<file path="src/rtl/exe_mem_pipe_reg.sv">
// EXE->MEM stage register with valid/ready handshake, stall enable and flush.
// Define EXE_MEM_SKID_EN to build the two-entry (main + skid) variant with registered in_ready.
module exe_mem_pipe_reg #(
  parameter int unsigned CTRL_W = 17,
  parameter int unsigned DATA_W = 32,
  parameter int unsigned DIR_W  = 4
) (
  input  logic              clk,
  input  logic              rst_n,
  input  logic              EN,
  input  logic              flush,
  input  logic              in_valid,
  output logic              in_ready,
  input  logic [CTRL_W-1:0] i_ctrl,
  input  logic [DATA_W-1:0] i_srcReg,
  input  logic [DIR_W-1:0]  i_srcRegDir,
  input  logic [DATA_W-1:0] i_alu,
  input  logic [DATA_W-1:0] i_Robj,
  output logic              out_valid,
  input  logic              out_ready,
  output logic [CTRL_W-1:0] o_ctrl,
  output logic [DATA_W-1:0] o_srcReg,
  output logic [DIR_W-1:0]  o_srcRegDir,
  output logic [DATA_W-1:0] o_alu,
  output logic [DATA_W-1:0] o_Robj
);

  typedef struct packed {
    logic [CTRL_W-1:0] ctrl;
    logic [DATA_W-1:0] src_reg;
    logic [DIR_W-1:0]  src_dir;
    logic [DATA_W-1:0] alu;
    logic [DATA_W-1:0] robj;
  } beat_t;

  beat_t in_beat;
  beat_t m_q;
  logic  m_valid;
  logic  accept;
  logic  drain;

  always_comb begin
    in_beat.ctrl    = i_ctrl;
    in_beat.src_reg = i_srcReg;
    in_beat.src_dir = i_srcRegDir;
    in_beat.alu     = i_alu;
    in_beat.robj    = i_Robj;
  end

  assign accept = in_valid & in_ready;
  assign drain  = m_valid & out_ready & EN;

`ifdef EXE_MEM_SKID_EN
  beat_t s_q;
  logic  s_valid;

  // in_ready depends only on EN and the skid flop, breaking the out_ready path
  assign in_ready = EN & ~s_valid;

  always_ff @(posedge clk) begin
    if (!rst_n) begin
      m_valid <= 1'b0;
      s_valid <= 1'b0;
      m_q     <= '0;
      s_q     <= '0;
    end else if (flush) begin
      m_valid <= 1'b0;
      s_valid <= 1'b0;
    end else if (EN) begin
      if (drain && s_valid) begin
        m_q     <= s_q;
        s_valid <= accept;
        if (accept) s_q <= in_beat;
      end else if (drain) begin
        m_valid <= accept;
        if (accept) m_q <= in_beat;
      end else if (accept) begin
        if (m_valid) begin
          s_q     <= in_beat;
          s_valid <= 1'b1;
        end else begin
          m_q     <= in_beat;
          m_valid <= 1'b1;
        end
      end
    end
  end
`else
  assign in_ready = EN & (~m_valid | out_ready);

  always_ff @(posedge clk) begin
    if (!rst_n) begin
      m_valid <= 1'b0;
      m_q     <= '0;
    end else if (flush) begin
      m_valid <= 1'b0;
    end else if (EN) begin
      if (accept) begin
        m_q     <= in_beat;
        m_valid <= 1'b1;
      end else if (drain) begin
        m_valid <= 1'b0;
      end
    end
  end
`endif

  // Bubbles present a zero control word so MEM sees a NOP
  assign out_valid   = m_valid;
  assign o_ctrl      = m_valid ? m_q.ctrl : '0;
  assign o_srcReg    = m_q.src_reg;
  assign o_srcRegDir = m_q.src_dir;
  assign o_alu       = m_q.alu;
  assign o_Robj      = m_q.robj;

endmodule
</file>
<file path="config.mk">
export PLATFORM = asap7
export DESIGN_NAME = exe_mem_pipe_reg
export DESIGN_NICKNAME = d
export VERILOG_FILES = /design/src/rtl/exe_mem_pipe_reg.sv
export SDC_FILE = /design/constraint.sdc
export NUM_CORES = 1
export LEC_CHECK = 0
export ABC_AREA = 0
export BUFFER_PORTS_ARGS = -buffer_cell BUFx2_ASAP7_75t_R
export CORE_UTILIZATION = 45
export CORNER = BC
export DETAILED_ROUTE_END_ITERATION = 10
export PLACE_DENSITY = 0.83
export SLEW_MARGIN = 10
export SYNTH_ARGS = -nofsm -noshare
export SYNTH_HDL_FRONTEND = slang
export SYNTH_SLANG_ARGS = --single-unit
</file>
<file path="constraint.sdc">
# times in ps, capacitances in fF
create_clock -name clk -period 190 [get_ports clk]
set_clock_uncertainty 20 [all_clocks]
set_input_delay 28.5 -clock clk [delete_from_list [all_inputs] [get_ports clk]]
set_output_delay 28.5 -clock clk [all_outputs]
set_load 1 [all_outputs]
</file>
Word level (Yosys, flattened, before mapping)
Index checks and enable logic that the tools add are counted.
{"block": "word_totals", "ff_bits": 118, "input_bits": 123, "out_inout_bits": 119, "elab_cells": 21}
{"block": "classes", "n_mux": 3, "bitwise_logic": 8, "reduce_logical": 4}
{"op": "2-to-1 mux 17 bit", "count": 1}
{"op": "AND 1 bit", "count": 4}
{"op": "NOT 1 bit", "count": 3}
{"op": "AND reduction 3 bit", "count": 1}
{"op": "2-to-1 mux 1 bit", "count": 2}
{"op": "AND reduction 2 bit", "count": 1}
{"op": "nonzero test 2 bit", "count": 1}
{"op": "OR reduction 2 bit", "count": 1}
{"op": "bitwise OR 1 bit", "count": 1}

Logic depth before layout (Yosys ltp)
Gate-level depths: netlist of run 1.
{"block": "logic_depth", "depth_word": 6, "ltp_mapped": 8, "depth_no_buf": 4}

Least setup slack after synthesis of run 1
OpenSTA, ideal clock, no wires.
{"block": "synth_path", "path_type": "register to register", "from": "register m_valid (netlist: out_valid)", "to": "register m_q, in the netlist o_srcReg[3]", "setup_ps": 10.1, "arrival_ps": 178.2, "path_slack_ps": -18.3, "path_stages_with_launch": 7, "path_buffers": 3, "path_cell_list": "DFFHQNx1 BUFx6f OAI21x1 BUFx2 BUFx2 OR4x1 OA211x2"}
{"block": "synth_via", "elab_chain_cells": 5}
{"element": "from (decl)", "line_no": "38", "rtl": "logic m_valid;"}
{"element": "from (signal assigned)", "line_no": "93", "rtl": "m_valid <= 1'b0;"}
{"element": "from (signal assigned)", "line_no": "96", "rtl": "m_valid <= 1'b0;"}
{"element": "from (signal assigned)", "line_no": "100", "rtl": "m_valid <= 1'b1;"}
{"element": "NOT 1 bit", "line_no": "89", "rtl": "assign in_ready = EN & (~m_valid | out_ready);"}
{"element": "bitwise OR 1 bit", "line_no": "89"}
{"element": "AND 1 bit", "line_no": "89"}
{"element": "AND 1 bit", "line_no": "50", "rtl": "assign accept = in_valid & in_ready;"}
{"element": "AND reduction 3 bit (no source line)"}
{"element": "to (signal assigned)", "line_no": "99", "rtl": "m_q <= in_beat;"}
{"element": "to (decl)", "line_no": "37", "rtl": "beat_t m_q;"}
Every way passes these cells.
A chain may end at the register's enable or synchronous reset.

Final worst setup path of run 1
{"block": "layout_path", "from": "register m_valid (netlist: out_valid)", "to": "output port o_ctrl[2]"}
{"block": "layout_via", "elab_chain_cells": 1}
{"element": "2-to-1 mux 17 bit", "line_no": "110", "rtl": "assign o_ctrl = m_valid ? m_q.ctrl : '0;"}
{"element": "to (decl)", "line_no": "21", "rtl": "output logic [CTRL_W-1:0] o_ctrl,"}
Every way passes these cells.

==> metrics.txt, run 1 <==
Worst EP required=142 ps; YS warnings=1; Die Width=15.3 um; switching part of the total power=between 20% and 30%; hpwl dp=1320 um; H-tree depth=4; sequential share of the synthesized area=43.1%; Setup Crit Path Kind=register to primary output; gr ovfl total=0; Hold Crit Class=input pin to register; core area=176 um^2; worst skew pair latency=between 50 and 60 ps; Int Power=2280 uW; Yosys top cell by area=DFFHQNx1; All-Layer GR Usage=around 11%; post-route cell area=122 um^2; Seq cells post-synth=118; Finish-stage setup viols=118; final net count=1178; antenna fix cells=0; share of layout cells above drive strength 1=64.9%; crit path max fanout=9; CP max stage delay=50 ps; clock network power share=a little under half; status=finished with violations; dpl cell area=90.6 um^2; Clock Path Buffers=2; Least-Margin Pin Slew=75.2 ps; Worst Setup End Kind=primary output; final hold slack=roughly 3 ps; failing checks=setup timing; crit path DAT=approximately 160 ps; synth top area cells=DFFHQNx1 43%, OA211x2 17%, OR4x1 15%; startpoint class of the critical path=register; syn_area_per_cell=0.121 um^2; most common cell after layout, fill and taps aside=BUFx2; Hold Vio Cnt, Final=0; P_leak=between 0.08 and 0.09 uW; Final Cycle Share=109%; Peak Freq=4820 MHz; Sequential Power Share=35.2%; area occupied by multi-input gates=28.1 um^2; Comb pwr share=17.0%; Final min period=207 ps; pin count of the biggest net entering global routing=51; Cell variety after synth=14; syn_nets=785; final cell count without fillers=~1200; Rows=49; Switch Pwr=about 630 uW; routed wire length=2580 um; P&R area growth vs syn=52.7%; Max-Cap Viols=0; Num CTS Buffers=17; CP max stage cell=DFFHQNx2; drt via density=6.80; wire per inst=2.21 um; CTS tree=done; share of the synthesized area in the top cell type=a little over two fifths; PD cells=23800 nW/um^2; cell chain of the critical path=BUFx6f > NOR2x1 > BUFx2; most frequent cells in the layout=468 x BUFx2, 118 x INVx1, 117 x OR4x1, 117 x DFFHQNx1, 116 x OA211x2; register area=34.4 um^2; port buffer count=241; Starting DRT DRC Count=~220; Final Max Slew Viols=0; vias in the first global route=6972; DRC errors left=0; # IOs=between 200 and 250; CTS clk-pin slew, worst paths=10 ps; Syn Std Cell Area=79.9 um^2; Die ar.=roughly 230 um^2; pre-CTS setup slack=2.82 ps; VDD IR max=0.00916 V; DRT Pass-1 Iters=4; Root Driver=BUFx4; DR vias=7925; Inst Count DP=859; Die Ht=roughly 15 um; Syn Inst Count=662; PnR worst setup slack=-17.3 ps; Max-slew headroom=76.5%; first-pass GRT wire length=between 3000 and 4000 um; final antenna-violating net count=0; RSZ-0062 raised after global routing=true; global placer's final weighted congestion=0.561; # clock sinks=118; Initial Utilization=45.4%; Fill cells=705
-- critical path, delay by kind of cell (launching register included) --
kind          cells  cell delay, ps
buf+inv           2              37
flops             1              50
simple gates      1              10
-- per-stage QoR --
| stage | power (uW) | setup TNS [ps] | util (%) |
|---|---|---|---|
| floorplan | 1290 | -1317 | - |
| global placement | 1370 | 0 | 51.6 |
| CTS | 2820 | -481 | 63.3 |
| finish | 2900 | -765 | 69.4 |
| global route | 2950 | -1021 | 69.4 |
| detailed placement | 1370 | 0 | 51.6 |
-- state kept, by name, summed over array words and instances, names as in the netlist --
| name | flops |
|---|---|
| m_q | 17 |
| o_Robj | 32 |
| o_alu | 32 |
| o_srcReg | 32 |
| o_srcRegDir | 4 |
| out_valid | 1 |
-- logic make-up after synthesis --
group	synth area share [%]
flops	43.1
buf+inv	22.2
compound gates	17.2
simple gates	17.5
-- what timing repair did --
action | CTS | global route
setup buffers | 2 | 9
setup endpoints to repair | 19 | 135
cloned | 1 | 23
hold buffers | 179 | 62
resized for setup | 30 | 74
pin swaps | 1 | 78
hold endpoints to repair | 118 | 32
-- power by group through the flow --
stage / combinational (uW) / sequential, uW / clock [uW]
floorplan: 242 / 1050 / 0
global placement: 319 / 1050 / 0
detailed placement: 320 / 1050 / 0
CTS: 408 / 1020 / 1390
global route: 510 / 1020 / 1420
finish: 495 / 1020 / 1390
-- per-layer routing --
metal  global-route usage (%)  share of wire, %  routed length, um  vias to the layer above
M7                          0                 0                  0                        -
M6                          0                 0                  0                        0
M5                       3.86               6.0                154                        2
M4                       6.16                15                376                      165
M3                       22.7                50               1280                      760
M2                       22.0                29                759                     4029
M1                          -                 -                  -                     2969
-- layout make-up --
class	count	area share [%]
repair buffers	538	36.5
clock buffers	31	5.45
flip-flops and latches	118	28.2
well taps	98	2.34
inverters	121	4.39
multi-input cells	259	23.1
-- Yosys cell counts --
cell type    n
INVx3        1
AND3x1       1
BUFx2      159
INVx1      120
BUFx6f       5
NAND2x1      3
OR2x2        1
OAI21x1      2
NOR2x1      17
BUFx3        1
OA211x2    116
OR4x1      117
AND4x1       1
DFFHQNx1   118
-- path summary, 6_finish.rpt --
check	start	endpoint	slack [ps]	cells after the start
hold reg to reg	o_alu[0]	o_alu[0]	31	2
setup reg to reg	out_valid	o_Robj[20]	-7	7
setup / recovery	out_valid	o_ctrl[2]	-17	3
hold / removal	EN	out_valid	3	5
Power figures use the tool's default switching activity.
==> inputs of run 2 (changes only) <==
--- a/config.mk
+++ b/config.mk
@@ -10,7 +10,7 @@
 export CORE_UTILIZATION = 45
 export CORNER = BC
 export DETAILED_ROUTE_END_ITERATION = 10
-export PLACE_DENSITY = 0.83
+export PLACE_DENSITY = 0.81
 export SLEW_MARGIN = 10
 export SYNTH_ARGS = -nofsm -noshare
 export SYNTH_HDL_FRONTEND = slang
==> constraint.sdc (replaced) <==
# times in ps, capacitances in fF
create_clock -name clk -period 195 [get_ports clk]
set_clock_uncertainty 20 [all_clocks]
set_input_delay 29.25 -clock clk [delete_from_list [all_inputs] [get_ports clk]]
set_output_delay 29.25 -clock clk [all_outputs]
set_load 1 [all_outputs]
==> run 2 against run 1 <==
Net effect:
- the flow still finishes with violations (setup timing)
- core utilization grew 0.91 points
- first-iteration DRC count increased by 26%
- combinational power grew 4%
==> metrics.txt, run 2 (same netlist as run 1, synthesis figures left out) <==
RSZ-0062 raised after global routing=true; Die Width=about 15 um; hpwl dp=1300 um; H-tree depth=4; Hold Crit Class=input pin to register; Max-Cap Viols=0; most common cell after layout, fill and taps aside=BUFx2; CTS clk-pin slew, worst paths=11 ps; DR vias=approximately 8000; PnR worst setup slack=-14.2 ps; Final min period=209 ps; Finish-stage setup viols=127; DRC errors left=0; Peak Freq=about 4800 MHz; CP max stage delay=approximately 50 ps; cell chain of the critical path=BUFx6f > INVx1 > BUFx2; Rows=49; global placer's final weighted congestion=0.568; # clock sinks=118; Comb pwr share=19.0%; failing checks=setup timing; HP Start=i_alu[28]; WL M4=approximately 380 um; Fill cells=about 650; final net count=~1200; clock network power share=44.1%; CTS tree=done; P_leak=between 0.08 and 0.09 uW; Num CTS Buffers=17; Worst Setup End Kind=primary output; most frequent cells in the layout=475 x BUFx2, 119 x INVx1, 117 x OR4x1, 117 x DFFHQNx1, 116 x OA211x2; Max-slew headroom=59.7%; Setup Crit Path Kind=register to primary output; crit path DAT=160 ps; share of layout cells above drive strength 1=about two thirds; reg2reg path depth=7; Die Ht=15.3 um; All-Layer GR Usage=11.2%; hold path depth=5; DRT Pass-1 Iters=5; pin count of the biggest net entering global routing=82; CP max stage cell=DFFHQNx2; PD cells=around 22000 nW/um^2; Root Driver=BUFx4; Die ar.=roughly 230 um^2; VDD IR max=0.00848 V; worst path buffer plus inverter count=3; vias in the first global route=6902; gr ovfl total=0; worst r2r src=out_valid; Initial Utilization=45.4%; drt via density=6.89; overall power=2700 uW; port buffer count=roughly 240; Final Cycle Share=107%; pre-CTS setup slack=approximately 4.5 ps; core area=176 um^2; routed wl M3=1290 um; # IOs=between 200 and 250; crit path max fanout=9; WHS Endpoint=o_alu[28]; Starting DRT DRC Count=approximately 280; final antenna-violating net count=0; Critical R2R Capture=o_srcReg[5]; P&R area growth vs syn=54.7%; switching part of the total power=23.1%; flop2flop setup slack=-13 ps; Hold Vio Cnt, Final=0; crit-path leading delay family=flip-flops; Least-Margin Pin Slew=129 ps; Clock Path Buffers=2; wire per inst=2.20 um; first-pass GRT wire length=about 3400 um; Sequential Power Share=36.9%; routed wire length=about 2600 um; startpoint class of the critical path=register; worst skew pair latency=60 ps; Final Max Slew Viols=0; antenna fix cells=0; Switch Pwr=623 uW; Int Power=2080 uW; Worst EP required=~150 ps; status=finished with violations; wire length on M2=780 um
[run 2: changes by cell type in the layout (fill, tap and decap cells not counted), sizes merged]
cell  delta
AND3     -1
BUF     +11
INV      +3
[run 2: area by class of cell]
cell class                      count  area, um^2  share of cell area, %
Tap cell                           98        2.86                   2.31
Timing Repair Buffer              551        47.3                   38.3
Multi-Input combinational cell    258        27.8                   22.5
Inverter                          121        5.34                   4.32
Clock buffer                       29        5.58                   4.52
Clock inverter                      3       0.219                  0.177
Sequential cell                   118        34.4                   27.9
[run 2: routing by layer]
metal,vias up,global-route usage (%),part of all wire (%)
M7,-,0,0
M6,0,0,0
M5,0,4.31,5.5
M4,161,5.51,15
M3,812,21.8,50
M2,4150,23.4,30
M1,2992,-,-
[run 2: through the flow]
step / hold WS, ps / setup TNS (ps) / cell area [um^2] / std cells / utilization [%]
after global routing: 3.54 / -1216 / 124 / 1178 / 70.3
after floorplan: 23.3 / -757 / 79.9 / 662 / -
after CTS: -19.3 / -483 / 110 / 1071 / 62.8
after detailed placement: 31.1 / 0 / 90.7 / 857 / 51.6
after global placement: 30.6 / 0 / 90.7 / 857 / 51.6
final: 5.35 / -654 / 124 / 1178 / 70.3
[run 2: worst max-delay path by stage]
stage | start | slack (ps) | depth (start not counted) | endpoint
floorplan | out_valid | -12 | 8 | m_q[115]
global placement | EN | 6 | 6 | o_Robj[27]
detailed placement | EN | 4 | 6 | o_Robj[21]
CTS | out_valid | -16 | 3 | o_ctrl[11]
global route | out_valid | -21 | 3 | out_valid
finish | out_valid | -14 | 3 | out_valid
[run 2: worst register-to-register path: stages (launching register included)]
cell and delay, ps:
DFFHQNx2 49, OAI21x1 18, BUFx6f 20, BUFx12f 16, BUFx6f 17, BUFx12f 13, OR4x1 24, OA211x2 29
[run 2: timing repair]
item / CTS / global route
setup endpoints to repair: 19 / 132
setup buffers: 2 / 15
hold buffers: 179 / 69
cloned: 1 / 24
gates resized for setup: 27 / 89
pin swaps: 0 / 167
endpoints found under the hold margin: 118 / 35
[run 2: power groups by stage]
stage | Sequential [uW] | Combinational [uW] | Clock (uW)
final | 996 | 514 | 1190
after global routing | 997 | 530 | 1220
after CTS | 996 | 398 | 1190
after detailed placement | 1020 | 314 | 0
after global placement | 1020 | 313 | 0
after floorplan | 1020 | 236 | 0
==> inputs of run 3 (changes only) <==
--- a/config.mk
+++ b/config.mk
@@ -10,7 +10,7 @@
 export CORE_UTILIZATION = 45
 export CORNER = BC
 export DETAILED_ROUTE_END_ITERATION = 10
-export PLACE_DENSITY = 0.81
+export PLACE_DENSITY = 0.75
 export SLEW_MARGIN = 10
 export SYNTH_ARGS = -nofsm -noshare
 export SYNTH_HDL_FRONTEND = slang
==> run 3 against run 2 <==
Net effect:
- the flow still finishes with violations (setup timing)
- clock power is essentially flat
- count of clock-buffer cells in the layout is 2 lower
- worst hold slack worse by 2.1 ps
- critical path depth did not move
- routed wire length decreased by 5.4%
- flip-flop and latch count stayed put
- setup slack lost 0.62 ps
- die area did not move
- non-clock buffer count fell by 18
- sequential share of layout area rose by 0.71 points
- register-to-register slack gained 7 ps
==> metrics.txt, run 3 (same netlist as run 1, synthesis figures left out) <==
CTS clk-pin slew, worst paths=11 ps; gr ovfl total=0; Clock Path Buffers=2; PD cells=22300 nW/um^2; first-pass GRT wire length=3290 um; post-route cell area=120 um^2; Final Max Slew Viols=0; most frequent cells in the layout=466 x BUFx2, 119 x INVx1, 117 x OR4x1, 117 x DFFHQNx1, 116 x OA211x2; Final min period=210 ps; global placer's final weighted congestion=0.571; wire length on M2=757 um; share of layout cells above drive strength 1=64.6%; Max-slew headroom=77.2%; crit-path leading delay family=flip-flops; crit path max fanout=9; CP max stage cell=DFFHQNx2; pre-CTS setup slack=3.70 ps; Starting DRT DRC Count=231; overall power=2680 uW; final antenna-violating net count=0; most common cell after layout, fill and taps aside=BUFx2; startpoint class of the critical path=register; CTS tree=done; Final Cycle Share=108%; vias in the first global route=6829; failing checks=setup timing; All-Layer GR Usage=11.0%; H-tree depth=4; Num CTS Buffers=17; Root Driver=BUFx4; DRT Pass-1 Iters=4; wire per inst=2.12 um; Die Width=15.3 um; Die Ht=15.3 um; WL M4=404 um; antenna fix cells=0; port buffer count=about 240; Rows=49; VDD IR max=0.00835 V; Setup Crit Path Kind=register to primary output; CP max stage delay=50 ps; # IOs=242; Finish-stage setup viols=a little over 100; hpwl dp=1320 um; routed wl M3=about 1200 um; worst skew pair latency=60 ps; Max-Cap Viols=0; Die ar.=235 um^2; Worst EP required=146 ps; Hold Vio Cnt, Final=0; Initial Utilization=a little under half; P&R area growth vs syn=50.8%; RSZ-0062 raised after global routing=true; Post-Route Utilization=68.5%; Least-Margin Pin Slew=about 73 ps; P_leak=0.0795 uW; cell chain of the critical path=BUFx6f > INVx1 > BUFx2; crit path DAT=161 ps; routed wire length=roughly 2500 um; Hold Crit Class=input pin to register; # clock sinks=~120; drt via density=between 6 and 7; Worst Setup End Kind=primary output; final hold slack=3.29 ps; DRC errors left=0; dpl cell area=91.0 um^2; PnR worst setup slack=-14.8 ps; status=finished with violations; final net count=1173; pin count of the biggest net entering global routing=74; Peak Freq=4770 MHz; core area=176 um^2; worst path buffer plus inverter count=3; DR vias=7880
[run 3: changes by cell type in the layout (fill, tap and decap cells not counted), sizes merged]
cell | previous run | this run
BUF | 580 | 560
AND3 | 1 | 2
[run 3: timing repair]
action | 4_1_cts | 5_1_grt
cloned | 1 | 15
pin swaps | 1 | 92
setup buffers | 2 | 9
gates resized for setup | 26 | 55
setup endpoints to repair | 19 | 131
endpoints found under the hold margin | 118 | 31
hold buffers | 181 | 61
[run 3: path summary, 6_finish.rpt]
| kind | startpoint | endpoint | slack (ps) | cells after the start |
|---|---|---|---|---|
| setup / recovery | out_valid | out_valid | -15 | 3 |
| hold / removal | EN | out_valid | 3 | 5 |
| setup reg to reg | out_valid | o_alu[20] | -7 | 6 |
| hold reg to reg | o_Robj[5] | o_Robj[5] | 31 | 2 |
[run 3: report_power, final]
| group | internal, uW | switching (uW) |
|---|---|---|
| combinational | 284 | 198 |
| clock | 813 | 393 |
| sequential | 979 | 17.7 |
[run 3: worst register-to-register path, delay by kind of cell (launching register included)]
family | cells | stage delay [ps]
AO/OA/AOI/OAI | 2 | 39
flip-flops | 1 | 49
buffers and inverters | 3 | 52
AND/OR/NAND/NOR | 1 | 37
[run 3: final cells by class]
cell class,count,area [um^2]
Clock buffer,27,5.64
Clock inverter,3,0.219
Fill cell,729,55.3
Inverter,121,5.35
Multi-Input combinational cell,259,28.1
Sequential cell,118,34.4
Tap cell,98,2.86
Timing Repair Buffer,533,43.9
[run 3: layer usage]
layer | GRT usage (%) | vias up | share of wire [%]
M4 | 5.99 | 150 | 16
M7 | 0 | - | 0
M5 | 4.52 | 0 | 5.7
M6 | 0 | 0 | 0
M1 | - | 2958 | -
M3 | 20.5 | 789 | 47
M2 | 23.2 | 3983 | 31
[run 3: metrics by stage]
stage               std cells  setup TNS [ps]
floorplan                 662            -757
global placement          861               0
detailed placement        861               0
global route             1159            -895
finish                   1159            -553
CTS                      1075            -366
